==> src/rtl/usb_host_pkg.sv <==
`default_nettype none
// ============================================================================
//  Module   : usb_host_pkg
//  Purpose  : Shared definitions for the USB host token transmitter: token
//             PID codes, FSM state encoding and the token CRC5 helper.
//  Revision : 1.0  initial release
// ============================================================================
package usb_host_pkg;

   localparam logic [3:0] PID_OUT   = 4'h1;
   localparam logic [3:0] PID_IN    = 4'h9;
   localparam logic [3:0] PID_SOF   = 4'h5;
   localparam logic [3:0] PID_SETUP = 4'hD;
   localparam logic [3:0] PID_PING  = 4'h4;

   typedef enum logic [2:0] {
      ST_IDLE = 3'd0,
      ST_PID  = 3'd1,
      ST_F0   = 3'd2,
      ST_F1   = 3'd3,
      ST_GAP  = 3'd4
   } state_t;

   // Token CRC5 (x^5+x^2+1, seed all ones, field taken LSB first, residual
   // inverted). The result is bit-reversed so that bit 0 is the CRC bit the
   // wire carries first; it drops straight into F1[7:3].
   function automatic logic [4:0] crc5(input logic [10:0] field);
      logic [4:0] c;
      logic [4:0] r;
      logic       fb;
      c = 5'h1F;
      for (int i = 0; i < 11; i++) begin
         fb = field[i] ^ c[4];
         c  = {c[3:0], 1'b0};
         if (fb) begin
            c = c ^ 5'b00101;
         end
      end
      c = ~c;
      for (int i = 0; i < 5; i++) begin
         r[i] = c[4-i];
      end
      return r;
   endfunction

endpackage
`default_nettype wire

==> src/rtl/usb_host_token_tx.sv <==
`default_nettype none
// ============================================================================
//  Module   : usb_host_token_tx
//  Purpose  : Host-side USB full-speed token generator on a UTMI TX port.
//             Sends an SOF every frame and SETUP/IN/OUT/PING tokens on
//             request as PID byte + 11-bit field + CRC5 (PHY adds SYNC/EOP).
//  Ports    : clk_i, rst_i (async, active-high)
//             enable_i, sof_enable_i          - host / SOF generation enables
//             req_valid_i/req_ready_o,
//             req_pid_i, req_addr_i, req_endp_i - token request handshake
//             busy_o, sof_o, frame_num_o       - status
//             utmi_data_out_o, utmi_txvalid_o,
//             utmi_txready_i                   - UTMI transmit port
//  Revision : 1.0  initial release
// ============================================================================
module usb_host_token_tx
   import usb_host_pkg::*;
#(
   parameter int SOF_PERIOD = 60000,
   parameter int SOF_GUARD  = 600,
   parameter int IPG_CYCLES = 16
) (
   input  logic        clk_i,
   input  logic        rst_i,
   input  logic        enable_i,
   input  logic        sof_enable_i,
   input  logic        req_valid_i,
   input  logic [3:0]  req_pid_i,
   input  logic [6:0]  req_addr_i,
   input  logic [3:0]  req_endp_i,
   output logic        req_ready_o,
   output logic        busy_o,
   output logic        sof_o,
   output logic [10:0] frame_num_o,
   output logic [7:0]  utmi_data_out_o,
   output logic        utmi_txvalid_o,
   input  logic        utmi_txready_i
);

   localparam int TMR_W = $clog2(SOF_PERIOD);
   localparam int GAP_W = $clog2(IPG_CYCLES + 1);

   localparam logic [TMR_W-1:0] TMR_RELOAD = TMR_W'(SOF_PERIOD - 1);
   localparam logic [TMR_W-1:0] TMR_GUARD  = TMR_W'(SOF_GUARD);
   localparam logic [GAP_W-1:0] GAP_LAST   = GAP_W'(IPG_CYCLES - 1);

   state_t             state_q, state_d;
   logic [3:0]         pid_q, pid_d;
   logic [10:0]        field_q, field_d;
   logic               is_sof_q, is_sof_d;
   logic [GAP_W-1:0]   gap_q, gap_d;
   logic [TMR_W-1:0]   timer_q;
   logic               sof_pending_q;
   logic [10:0]        frame_q;
   logic               sof_q;
   logic               sof_done;

   // Requests are refused close to a frame boundary so a token never
   // delays the SOF; reset also forces the handshake low.
   assign req_ready_o = !rst_i && (state_q == ST_IDLE) && enable_i &&
                        !sof_pending_q && (timer_q >= TMR_GUARD);
   assign busy_o      = (state_q != ST_IDLE);
   assign sof_o       = sof_q;
   assign frame_num_o = frame_q;

   always_comb begin
      state_d         = state_q;
      pid_d           = pid_q;
      field_d         = field_q;
      is_sof_d        = is_sof_q;
      gap_d           = gap_q;
      sof_done        = 1'b0;
      utmi_txvalid_o  = 1'b0;
      utmi_data_out_o = 8'h00;
      case (state_q)
         ST_IDLE: begin
            gap_d = '0;
            // A due SOF wins over a simultaneous token request.
            if (enable_i && sof_pending_q) begin
               pid_d    = PID_SOF;
               field_d  = frame_q;
               is_sof_d = 1'b1;
               state_d  = ST_PID;
            end else if (req_valid_i && req_ready_o) begin
               pid_d    = req_pid_i;
               field_d  = {req_endp_i, req_addr_i};
               is_sof_d = 1'b0;
               state_d  = ST_PID;
            end
         end
         ST_PID: begin
            utmi_txvalid_o  = 1'b1;
            utmi_data_out_o = {~pid_q, pid_q};
            if (utmi_txready_i) state_d = ST_F0;
         end
         ST_F0: begin
            utmi_txvalid_o  = 1'b1;
            utmi_data_out_o = field_q[7:0];
            if (utmi_txready_i) state_d = ST_F1;
         end
         ST_F1: begin
            utmi_txvalid_o  = 1'b1;
            utmi_data_out_o = {crc5(field_q), field_q[10:8]};
            if (utmi_txready_i) begin
               state_d  = ST_GAP;
               sof_done = is_sof_q;
            end
         end
         ST_GAP: begin
            if (gap_q == GAP_LAST) begin
               state_d = ST_IDLE;
            end else begin
               gap_d = gap_q + GAP_W'(1);
            end
         end
         default: state_d = ST_IDLE;
      endcase
   end

   always_ff @(posedge clk_i or posedge rst_i) begin
      if (rst_i) begin
         state_q  <= ST_IDLE;
         pid_q    <= 4'h0;
         field_q  <= 11'h000;
         is_sof_q <= 1'b0;
         gap_q    <= '0;
      end else begin
         state_q  <= state_d;
         pid_q    <= pid_d;
         field_q  <= field_d;
         is_sof_q <= is_sof_d;
         gap_q    <= gap_d;
      end
   end

   // Frame timer and SOF bookkeeping. An expiry landing while an SOF is
   // still owed keeps the flag set rather than queueing a second SOF.
   always_ff @(posedge clk_i or posedge rst_i) begin
      if (rst_i) begin
         timer_q       <= TMR_RELOAD;
         sof_pending_q <= 1'b0;
         frame_q       <= 11'h000;
         sof_q         <= 1'b0;
      end else begin
         sof_q <= sof_done;
         if (sof_done) begin
            frame_q <= frame_q + 11'd1;
         end
         if (!(enable_i && sof_enable_i)) begin
            timer_q       <= TMR_RELOAD;
            sof_pending_q <= 1'b0;
         end else begin
            if (sof_done) begin
               sof_pending_q <= 1'b0;
            end
            if (timer_q == '0) begin
               timer_q       <= TMR_RELOAD;
               sof_pending_q <= 1'b1;
            end else begin
               timer_q <= timer_q - TMR_W'(1);
            end
         end
      end
   end

endmodule
`default_nettype wire

==> config.mk <==
export PLATFORM = ihp-sg13g2
export DESIGN_NAME = usb_host_token_tx
export DESIGN_NICKNAME = d
export VERILOG_FILES = /design/src/rtl/usb_host_pkg.sv /design/src/rtl/usb_host_token_tx.sv
export SDC_FILE = /design/constraint.sdc
export NUM_CORES = 1
export LEC_CHECK = 0
export BUFFER_PORTS_ARGS = -buffer_cell sg13g2_buf_2
export CORE_ASPECT_RATIO = 0.5
export CORE_MARGIN = 35
export CORE_UTILIZATION = 52
export DETAILED_ROUTE_END_ITERATION = 8
export GPL_TIMING_DRIVEN = 0
export PLACE_DENSITY_LB_ADDON = 0.1
export SYNTH_ARGS = -nofsm -noshare
export SYNTH_HDL_FRONTEND = slang
export SYNTH_SLANG_ARGS = --single-unit
export TNS_END_PERCENT = 50
==> constraint.sdc <==
create_clock -name clk_i -period 1.9 [get_ports clk_i]
set_clock_uncertainty 0.1 [all_clocks]
set_input_delay 0 -clock clk_i [delete_from_list [all_inputs] [get_ports clk_i]]
set_output_delay 0 -clock clk_i [all_outputs]
set_load 0.02 [all_outputs]
# Word-level counts from Yosys, hierarchy flattened
# Index checks and enable logic that the tools add are counted.
# classes
eq_ne	12
n_addsub	3
shifts	0
n_reduce_logical	18
div_mod_pow	0
muxes	46
n_bitwise	22
n_lt_le_gt_ge	1
n_mul	0
# ops
op	n
two-way mux 5 bit	12
two-way mux 3 bit	17
two-way mux 16 bit	2
one-hot mux 8 bit (3 select lines)	1
two-way mux 11 bit	2
NOT 2 bit	10
greater-or-equal comparator 16 x 10 -> 1 bit (second input constant)	1
zero test 16 bit	1
subtractor 16 x 1 -> 16 bit (second input constant)	1
one-hot mux 3 bit (5 select lines)	1
adder 11 x 1 -> 11 bit (second input constant)	1
inequality test 2 bit (second input constant)	5
one-hot mux 5 bit (2 select lines)	1
bitwise XOR 1 bit	10
two-way mux 1 bit	8
two-way mux 4 bit	2
logical AND 1 bit	7
== test 3 x 2 -> 1 bit (second input constant)	2
adder 5 x 1 -> 5 bit (second input constant)	1
== test 5 x 4 -> 1 bit (second input constant)	1
NOT 5 bit	1
AND reduction 5 bit	1
NOT 4 bit	1
AND reduction 2 bit	2
other kinds (9)	11
# word_totals
ff_bits	53
romBits	0
memories	0
ram_bits	0
latchBits	0
input_bits	21

# Logic depth before layout (Yosys ltp)
# Gate-level depths: netlist of run 1.
# logic_depth
depth_word	34
mapped_depth	9
ltp_nobuf	7

# Least setup slack after synthesis of run 1
# Ideal clock, no wire load.
# synth_timing
kind	register to register
from	register state_q[2]
to	register field_q[0]
period_less_slack_ps	1398
t_arrival_ps	1170
setup_ps	128
slack_ps	502
n_path_buf	2
stages_incl_launch_ff	10
cell_sequence	dfrbpq_1 buf_8 nor3_2 inv_2 nor4_2 nand2_2 a21oi_2 o21ai_1 buf_4 a22oi_1
# synth_via
elab_chain_len	8
# synth_lines
item	line_no	text
from (decl)	usb_host_token_tx.sv:47	state_t state_q, state_d;
from (signal assigned)	usb_host_token_tx.sv:128	state_q <= state_d;
zero test 3 bit (*)	usb_host_token_tx.sv:60, usb_host_token_tx.sv:75	
logical AND 1 bit (3 in series)	usb_host_token_tx.sv:60	assign req_ready_o = !rst_i && (state_q == ST_IDLE) && enable_i &&
logical AND 1 bit	usb_host_token_tx.sv:61	!sof_pending_q && (timer_q >= TMR_GUARD);
logical AND 1 bit	usb_host_token_tx.sv:84	end else if (req_valid_i && req_ready_o) begin
nonzero test 2 bit (no line)	n/a	
AND reduction 2 bit (no line) (*)	n/a	
to (signal assigned)	usb_host_token_tx.sv:130	field_q <= field_d;
to (decl)	usb_host_token_tx.sv:49	logic [10:0] field_q, field_d;
# Every way passes the cells marked *; elsewhere a longest branch is shown, timed or not.
# A chain may end at the register's enable or synchronous reset.

# Final worst setup path of run 1
# Same ends and word-level chain as after synthesis.

==> flow_summary_export.csv, run 1 <==
group,metric,value,unit
status,status,"complete, no violations",
timing,drv_slew,0,
synth,avgSynthCellArea,16.4,sq um
floorplanning,dieArea,29400,sq um
synth,synth_seq_area_share,0.509,
global_route,grt_pass1_wl,15.8,mm
layout,areaGrowthSynthToFinish,21.0,%
hold_path,hold_depth,3,
power,intPower,2640,uW
power,power_density,603,nW/um^2
power,clock_power_share,0.168,
timing,timing.fmax,587,MHz
place,gp_congestion,0.491,
critical_path,critical_path_required,1.85,ns
drt,ant_nets,0,
synth,synth_fp_nets,332,
drt,drc_errors,0,
hold_path,hp-start,"sof_enable_i",
drt,routedWlPerCell,25.5,microns
critical_path,cp_cell_sequence,"buf_8 > buf_2 > nor3_2 > inv_2 > nor4_2 > nand2_2 > a21o_1 > buf_2 > buf_1 > o21ai_1 > a22oi_1",
floorplanning,pin_count,44,
floorplanning,tap-cell-count,0,
critical_path,crit_fanout,8,
synth,synth-main-ff-cell,"dfrbpq_1",
synth,netlist.area_leader.share,0.509,
place,place_ws,-0.0510,ns
timing,drv_fanout,0,
critical_path,reg2reg_from,"state_q[2]",
drt,routed_via_density,5.87,
critical_path,critPathTopFamily,"buffers and inverters",
timing,rsz0062_at_grt,"false",
critical_path,cpPeakStageDelay,0.18,ns
synth,yosysUniqueCellTypes,33,
global_route,overflow,0,
layout,diodes,0,
timing,fin_setup_tns,0,ns
power,pwr-share-seq,0.494,
floorplanning,initial_utilization,0.569,
critical_path,cp-end-kind,"flip-flop",
floorplanning,row_count,17,
place,portBuffers,43,
power,combPwrFrac,0.339,
global_route,grt_pass1_vias,2396,
power,peakVddDrop,7.74,mV
synth,synth_top_area_cell,"dfrbpq_1",
job,max_cap_viol_count,0,
synth,synth.area.top_cells,"dfrbpq_1 (51%), xnor2_1 (7.4%), o21ai_1 (4.6%)",
layout,layout.cells.most_common_list,"dfrbpq_1 (53), buf_2 (45), inv_1 (33)",
power,swShare,0.290,
clock_tree,cts_made_buffers,9,
drt,drt_pass1_iterations,4,
clock_tree,root_buffer,"buf_8",
critical_path,critPathBufInv,5,
global_route,antenna_found_initial,0,
clock_tree,clock-sinks,53,
global_route,grt_usage,0.0465,
floorplanning,die-height,140,microns
timing,period_share,0.897,
critical_path,worst_path_most_repeated_cell,"buf_2",
place,detailed_place_hpwl,8.10,mm
timing,finalCriticalPeriod,1.70,ns
synth,netlist_area,5110,sq um
synth,ys_ff_latch,53,
clock_tree,path_clk_slew,0.03,ns
layout,layout.nets,427,
timing,fin_hold_ws,0.0157,ns
drt,drtIter0Drc,127,
synth,yosysWarnings,1,
critical_path,critPathKind,"reg -> reg",
synth,syn_inst,311,
hold_path,min_path_type,"in -> reg",
clock_tree,htreeDepth,3,
clock_tree,clk_latency,0.18,ns
power,p_switching,1080,uW
critical_path,cpMaxStageDelayCell,"dfrbpq_1",
layout,final_common_cell,"dfrbpq_1",
timing,setup_viol,0,
layout,drive_above_1_share,0.162,
floorplanning,die_w,210,microns
critical_path,reg2reg_depth,11,
drt,vias,2389,
clock_tree,clockBufferDepth,2,
critical_path,r2r-end,"field_q[0]",
drt,wl,10.4,mm
power,leakagePower,0.213,uW
critical_path,worstPathArrival,1.65,ns
floorplanning,design.core.area,8980,sq um
critical_path,worst_setup_path_start_kind,"flip-flop",
timing,worst_pin_slew,0.284,ns
critical_path,r2r_slack,0.20,ns
timing,relSlewSlack,0.887,
power,power,3730,uW
clock_tree,cts_tree,"done",
hold_path,min_to,"timer_q[8]",
global_route,grt_max_degree,9,
timing,hold_viol_final,0,
timing,postLayoutSetupSlackWorst,0.196,ns
-- per-stage QoR --
step	cell area [sq um]	cells	util
finish	6180	407	0.688
global route	6180	407	0.688
CTS	6130	402	0.683
detailed placement	5630	373	0.628
global placement	5500	354	0.612
floorplan	5110	311	-
-- worst reg2reg max path, stage by stage, from the launching register on --
cell	delay, ns
dfrbpq_1	0.18
buf_8	0.07
buf_2	0.11
nor3_2	0.15
inv_2	0.07
nor4_2	0.13
nand2_2	0.09
a21o_1	0.17
buf_2	0.11
buf_1	0.15
o21ai_1	0.15
a22oi_1	0.08
-- power by group through the flow --
stage | Clock (uW) | Combinational, uW | Sequential (uW)
2_1_floorplan | 0 | 880 | 1820
3_3_place_gp | 0 | 1190 | 1850
3_5_place_dp | 0 | 1230 | 1850
4_1_cts | 637 | 1260 | 1840
5_1_grt | 673 | 1400 | 1850
6_report | 625 | 1260 | 1840
-- what timing repair did --
action,4_1_cts,5_1_grt
setup buffers,1,4
resized for setup,0,1
endpoints found under the setup margin,8,8
hold endpoints to repair,18,1
pin swaps,1,3
hold buffers,16,1
gates cloned,0,0
-- layer usage --
metal / up-vias / routed length, microns / global-route usage
Metal1: 1269 / - / -
Metal2: 1081 / 6020 / 0.122
Metal3: 37 / 4130 / 0.0702
Metal4: 2 / 214 / 0
Metal5: - / 19 / 0
-- layout make-up --
cell class | instances | area (sq um)
fill | 427 | 2800
sequential | 53 | 2600
multi-input combinational | 216 | 2230
timing repair buffer | 84 | 844
clock buffer | 9 | 212
inverter | 31 | 171
buffer | 11 | 112
clock inverter | 3 | 16.3
-- logic make-up after synthesis --
| kind of cell | count (synthesis) | share of synthesized area |
|---|---|---|
| AOI/OAI and AO/OA | 63 | 0.122 |
| xor gates and xnor gates | 41 | 0.117 |
| buffers and inverters | 42 | 0.0554 |
| DFF | 53 | 0.509 |
| muxes | 1 | 0.00355 |
| and+or+nand+nor | 111 | 0.193 |
-- worst max-delay path by stage --
stage               start    endpoint  slack, ns  depth (start not counted)
2_1_floorplan  state_q[2]  field_q[0]       0.50                          9
3_3_place_gp   state_q[2]  field_q[3]       0.26                          9
3_5_place_dp   state_q[2]  field_q[1]      -0.05                         11
4_1_cts        state_q[2]  field_q[1]       0.07                         11
5_1_grt        state_q[2]  field_q[0]       0.04                         11
6_report       state_q[2]  field_q[0]       0.20                         11
-- state kept, by name (all words and copies together) (netlist names) --
register	cells
frame_num_o	11
is_sof_q	1
pid_q	4
sof_pending_q	1
field_q	11
state_q	3
sof_o	1
gap_q	5
timer_q	16
-- Yosys cell counts (2+ instances only) --
cell type,n
a21o_1,4
a21oi_1,13
a22oi_1,19
and2_1,7
and4_1,2
buf_1,7
buf_4,2
dfrbpq_1,53
inv_1,30
nand2_1,28
nand2b_1,14
nand3_1,8
nand3b_1,2
nand4_1,7
nor2_1,29
nor3_1,3
nor3_2,3
o21ai_1,26
xnor2_1,26
xor2_1,15
(Power assumes the default switching activity.)
==> run 2: changes to the inputs <==
--- a/config.mk
+++ b/config.mk
@@ -12,6 +12,7 @@
 export DETAILED_ROUTE_END_ITERATION = 8
 export GPL_TIMING_DRIVEN = 0
 export PLACE_DENSITY_LB_ADDON = 0.1
+export SETUP_SLACK_MARGIN = 0.3
 export SYNTH_ARGS = -nofsm -noshare
 export SYNTH_HDL_FRONTEND = slang
 export SYNTH_SLANG_ARGS = --single-unit
==> run 2 against run 1 <==
  * Non-clock buffer count is 9 higher
  * Critical endpoint unchanged
  * Maximum frequency up 12%
  * Global-route usage increased by 0.097 points
==> flow_summary_export.csv, run 2 (same netlist as run 1, synthesis figures left out) <==
group,metric,value,unit
critical_path,critPathBufInv,5,
timing,rsz0062_at_grt,"true",
timing,finalCriticalPeriod,1.52,ns
timing,drv_fanout,0,
drt,routedWlPerCell,25.6,microns
drt,drt_pass1_iterations,4,
layout,final_cells,416,
critical_path,crit_fanout,8,
layout,areaGrowthSynthToFinish,23.1,%
status,status,"complete, no violations",
floorplanning,die-height,140,microns
global_route,antenna_found_initial,0,
power,power_density,601,nW/um^2
global_route,grt_pass1_wl,16.1,mm
power,intPower,2680,uW
critical_path,cpMaxStageDelayCell,"dfrbpq_1",
clock_tree,cts_made_buffers,9,
floorplanning,row_count,17,
layout,regMostFlops,"timer_q",
critical_path,worst_setup_path_start_kind,"flip-flop",
timing,fin_hold_ws,0.0151,ns
critical_path,crit_cells,11,
clock_tree,htreeDepth,3,
place,gp_congestion,0.491,
critical_path,cp-end-kind,"flip-flop",
power,peakVddDrop,6.70,mV
global_route,overflow,0,
timing,timing.fmax,658,MHz
drt,routed_via_density,5.95,
critical_path,cp_cell_sequence,"buf_8 > buf_8 > nor3_2 > inv_2 > nor4_2 > nand2_2 > a21o_2 > buf_8 > buf_8 > o21ai_1 > a22oi_1",
layout,final_common_cell,"dfrbpq_1",
clock_tree,clockBufferDepth,2,
clock_tree,clk_latency,0.18,ns
layout,diodes,0,
power,p_switching,1090,uW
clock_tree,cts_tree,"done",
critical_path,worstPathArrival,1.47,ns
floorplanning,tap-cell-count,0,
timing,worst_pin_slew,0.285,ns
power,pwr-share-seq,0.486,
clock_tree,root_buffer,"buf_8",
critical_path,reg2reg_depth,11,
global_route,grt_pass1_vias,2437,
layout,drive_above_1_share,0.171,
power,combPwrFrac,0.348,
drt,drtIter0Drc,107,
hold_path,hold_depth,3,
layout,fillCellCount,421,
floorplanning,pin_count,44,
drt,dr_wl_metal3,4.31,mm
critical_path,cpPeakStageDelay,0.18,ns
power,swShare,0.290,
place,portBuffers,43,
layout,layout.cells.most_common_list,"dfrbpq_1 (53), buf_2 (45), buf_1 (37)",
global_route,grt_max_degree,9,
power,clock_power_share,0.165,
floorplanning,design.core.area,8980,sq um
job,max_cap_viol_count,0,
critical_path,critPathKind,"reg -> reg",
drt,wl_metal4,180,microns
layout,layout.nets,436,
drt,vias,2475,
timing,drv_slew,0,
clock_tree,clock-sinks,53,
critical_path,critPathTopFamily,"compound AO/OA/AOI/OAI gates",
hold_path,min_path_type,"in -> reg",
clock_tree,path_clk_slew,0.03,ns
drt,ant_nets,0,
drt,maxUsedRoutingLayer,"Metal5",
critical_path,worst_path_most_repeated_cell,"buf_8",
place,dp.cells,373,
drt,wl_metal2,6.16,mm
place,detailed_place_hpwl,8.10,mm
drt,drc_errors,0,
drt,wl,10.7,mm
timing,hold_viol_final,0,
timing,setup_viol,0,
floorplanning,die_w,210,microns
global_route,grt_usage,0.0475,
floorplanning,dieArea,29400,sq um
floorplanning,initial_utilization,0.569,
critical_path,critical_path_required,1.85,ns
timing,relSlewSlack,0.886,
power,leakagePower,0.209,uW
layout,largest_reg_flops,16,
timing,period_share,0.800,
-- run 2: repair_timing --
item	in CTS	in global routing
setup buffers	9	6
gates resized for setup	4	7
pin swaps	4	9
hold buffers	16	0
hold endpoints to repair	18	0
setup endpoints to repair	15	18
-- run 2: path summary, 6_finish.rpt --
check / to / slack (ns) / start
min: timer_q[8] / 0.02 / sof_enable_i
max in group asynchronous: timer_q[6] / 1.10 / rst_i
min in group asynchronous: frame_num_o[8] / 0.22 / rst_i
max reg2reg: field_q[0] / 0.38 / state_q[2]
max: field_q[0] / 0.38 / state_q[2]
min reg2reg: gap_q[4] / 0.19 / gap_q[4]
-- run 2: cell type report --
type / count / area [sq um] / area share
sequential: 53 / 2600 / 0.413
multi-input combinational: 216 / 2230 / 0.355
timing repair buffer: 93 / 934 / 0.149
clock buffer: 9 / 212 / 0.0338
inverter: 31 / 171 / 0.0271
buffer: 11 / 127 / 0.0202
clock inverter: 3 / 16.3 / 0.00260
-- run 2: through the flow --
| stage | total power, uW | instance area [sq um] | setup WS (ns) | utilization | TNS (ns) |
|---|---|---|---|---|---|
| after floorplan | 2700 | 5110 | 0.502 | - | 0 |
| final | 3780 | 6290 | 0.381 | 0.700 | 0 |
| after detailed placement | 3090 | 5630 | -0.0510 | 0.628 | -0.278 |
| after CTS | 3770 | 6200 | 0.297 | 0.691 | 0 |
| after global routing | 3980 | 6290 | 0.272 | 0.700 | 0 |
| after global placement | 3040 | 5500 | 0.257 | 0.612 | 0 |
-- run 2: power by group through the flow --
stage	Clock (uW)	Sequential [uW]	Combinational (uW)
floorplan	0	1820	880
global placement	0	1850	1190
detailed placement	0	1850	1230
CTS	637	1840	1290
global route	674	1850	1450
finish	625	1840	1320
-- run 2: worst min-delay path: cells and delay by family --
kind / cells / cell delay [ns]
and+or+nand+nor: 1 / 0.14
buffers and inverters: 1 / 0.06
AOI/OAI and AO/OA: 1 / 0.06
-- run 2: metal layers --
layer	global-route usage	vias to the layer above
Metal1	-	1287
Metal2	0.122	1135
Metal3	0.0736	51
Metal4	0	2
Metal5	0	-
==> run 3: changes to the inputs <==
==> constraint.sdc (replaced) <==
create_clock -name clk_i -period 1.5 [get_ports clk_i]
set_clock_uncertainty 0.1 [all_clocks]
set_input_delay 0 -clock clk_i [delete_from_list [all_inputs] [get_ports clk_i]]
set_output_delay 0 -clock clk_i [all_outputs]
set_load 0.02 [all_outputs]
==> run 3 against run 2 <==
  * Register-to-register slack got worse by 0.43 ns
  * The flow now finishes with violations (negative setup slack)
  * Critical path type unchanged
  * Clock-buffer cell count rose by 4
  * Critical endpoint is now field_q[2]
  * Power rose by 47%
  * Via count rose by 18%
  * Maximum frequency fell by 1.7%
  * Critical path depth rose by 1
==> flow_summary_export.csv, run 3 (same netlist as run 1, synthesis figures left out) <==
group,metric,value,unit
timing,timing.fmax,647,MHz
critical_path,cpPeakStageDelay,0.19,ns
global_route,grt_usage,0.0515,
critical_path,critical_path_required,1.44,ns
critical_path,worstPathArrival,1.48,ns
critical_path,critPathKind,"reg -> reg",
power,peakVddDrop,19.6,mV
timing,postLayoutSetupSlackWorst,-0.0453,ns
global_route,grt_max_degree,9,
place,detailed_place_hpwl,8.23,mm
drt,routedWlPerCell,28.5,microns
critical_path,r2r-end,"field_q[2]",
timing,drv_fanout,0,
drt,wl,13.6,mm
floorplanning,pin_count,44,
timing,hold_viol_final,0,
drt,wl_metal2,7.58,mm
timing,worst_pin_slew,0.293,ns
layout,drive_above_1_share,0.245,
timing,period_share,1.03,
power,combPwrFrac,0.425,
layout,final_core_util,0.802,
critical_path,cp_cell_sequence,"buf_8 > nor3_2 > buf_1 > buf_1 > buf_1 > buf_1 > buf_2 > buf_8 > o21ai_1 > buf_4 > buf_8 > a22oi_1",
drt,ant_nets,0,
drt,dr_wl_metal3,4.98,mm
status,failed_checks,"negative setup slack",
timing,fin_hold_ws,0.0296,ns
floorplanning,die_w,210,microns
global_route,use_metal4,0,
global_route,overflow,0,
critical_path,reg2reg_from,"state_q[0]",
global_route,grt_pass1_wl,17.7,mm
layout,layout.nets,493,
layout,areaGrowthSynthToFinish,41.0,%
clock_tree,clock-sinks,53,
timing,setup_viol,11,
layout,layout.cells.most_common_list,"buf_1 (81), buf_2 (47), dfrbpq_1 (41)",
critical_path,reg2reg_depth,12,
critical_path,crit_start,"state_q[0]",
hold_path,min_path_type,"in -> reg",
drt,vias,2909,
power,pwr-share-seq,0.422,
clock_tree,path_clk_slew,0.03,ns
drt,wl_metal4,1.02,mm
timing,drv_slew,0,
drt,drtIter0Drc,256,
status,status,"finished, violations left",
layout,regMostFlops,"timer_q",
clock_tree,root_buffer,"buf_8",
place,portBuffers,43,
clock_tree,clockBufferDepth,2,
critical_path,cpMaxStageDelayCell,"dfrbpq_2",
layout,finalInstanceArea,7200,sq um
drt,drt_pass1_iterations,4,
drt,routed_via_density,6.10,
hold_path,min_to,"timer_q[7]",
hold_path,hp-start,"sof_enable_i",
power,intPower,3880,uW
place,place_ws,-0.285,ns
global_route,grt_pass1_vias,2633,
critical_path,crit_fanout,8,
critical_path,cp-end-kind,"flip-flop",
power,p_switching,1660,uW
clock_tree,cts_made_buffers,9,
layout,final_common_cell,"buf_1",
place,place_area,5660,sq um
clock_tree,clk_latency,0.18,ns
floorplanning,dieArea,29400,sq um
critical_path,worst_path_most_repeated_cell,"buf_1",
critical_path,worst_setup_path_start_kind,"flip-flop",
power,leakagePower,0.178,uW
floorplanning,row_count,17,
global_route,top_usage_layer,"Metal2",
hold_path,hold_depth,3,
floorplanning,die-height,140,microns
timing,relSlewSlack,0.883,
drt,drc_errors,0,
timing,fin_setup_tns,-0.199,ns
global_route,antenna_found_initial,0,
floorplanning,design.core.area,8980,sq um
global_route,use_metal2,0.140,
power,swShare,0.299,
critical_path,r2r_slack,-0.05,ns
timing,rsz0062_at_grt,"true",
layout,largest_reg_flops,16,
global_route,use_metal3,0.0740,
job,max_cap_viol_count,0,
floorplanning,tap-cell-count,0,
clock_tree,cts_tree,"done",
power,power_density,770,nW/um^2
timing,finalCriticalPeriod,1.55,ns
layout,diodes,0,
place,gp_congestion,0.491,
floorplanning,initial_utilization,0.569,
power,clock_power_share,0.153,
clock_tree,htreeDepth,3,
## run 3: changes by cell type in the layout (fill, tap and decap cells not counted), moves of 5 or more
cell      change
buf_1        +44
dfrbpq_1     -12
dfrbpq_2     +12
buf_8         +8
buf_16        +6
nand2_1       -6
nand2_2       +6
a21oi_1       -5
a21oi_2       +5
## run 3: timing repair
item | in CTS | in global routing
setup buffers | 44 | 28
hold buffers | 16 | 0
pin swaps | 23 | 37
resized for setup | 22 | 49
hold endpoints to repair | 18 | 0
setup endpoints to repair | 43 | 53
## run 3: power by group through the flow
| stage | registers [uW] | logic, uW | clock network [uW] |
|---|---|---|---|
| after detailed placement | 2340 | 1600 | 0 |
| after global routing | 2350 | 2520 | 899 |
| after CTS | 2330 | 1790 | 856 |
| after floorplan | 2310 | 1120 | 0 |
| after global placement | 2340 | 1510 | 0 |
| final | 2340 | 2360 | 848 |
## run 3: worst max-delay path, delay by kind of cell (launching register included)
kind,cells,cell delay [ns]
buffers and inverters,9,0.79
and+or+nand+nor,1,0.15
AOI/OAI and AO/OA,2,0.18
DFF,1,0.19
## run 3: how the worst max path moves through the flow
| stage | endpoint | slack (ns) | depth (start not counted) |
|---|---|---|---|
| 6_report | field_q[2] | -0.05 | 12 |
| 5_1_grt | field_q[2] | -0.13 | 12 |
| 4_1_cts | field_q[5] | 0.06 | 10 |
| 3_5_place_dp | field_q[0] | -0.28 | 10 |
| 3_3_place_gp | field_q[10] | -0.12 | 9 |
| 2_1_floorplan | field_q[0] | 0.12 | 9 |
## run 3: final cells by class
class / count / area, sq um
Timing Repair Buffer: 150 / 1690
Multi-Input combinational cell: 216 / 2300
Sequential cell: 53 / 2620
Clock buffer: 13 / 241
Inverter: 31 / 172
Fill cell: 325 / 1780
Buffer: 11 / 152
Clock inverter: 3 / 16.3
## run 3: stage by stage
step	total power (uW)	instances
after global placement	3850	354
after detailed placement	3940	373
after global routing	5770	477
after CTS	4970	449
final	5540	477
after floorplan	3420	311
## run 3: routing by layer
| layer | vias up | part of all wire |
|---|---|---|
| Metal2 | 1342 | 0.56 |
| Metal1 | 1411 | - |
| Metal4 | 4 | 0.075 |
| Metal5 | - | 0.0026 |
| Metal3 | 152 | 0.37 |
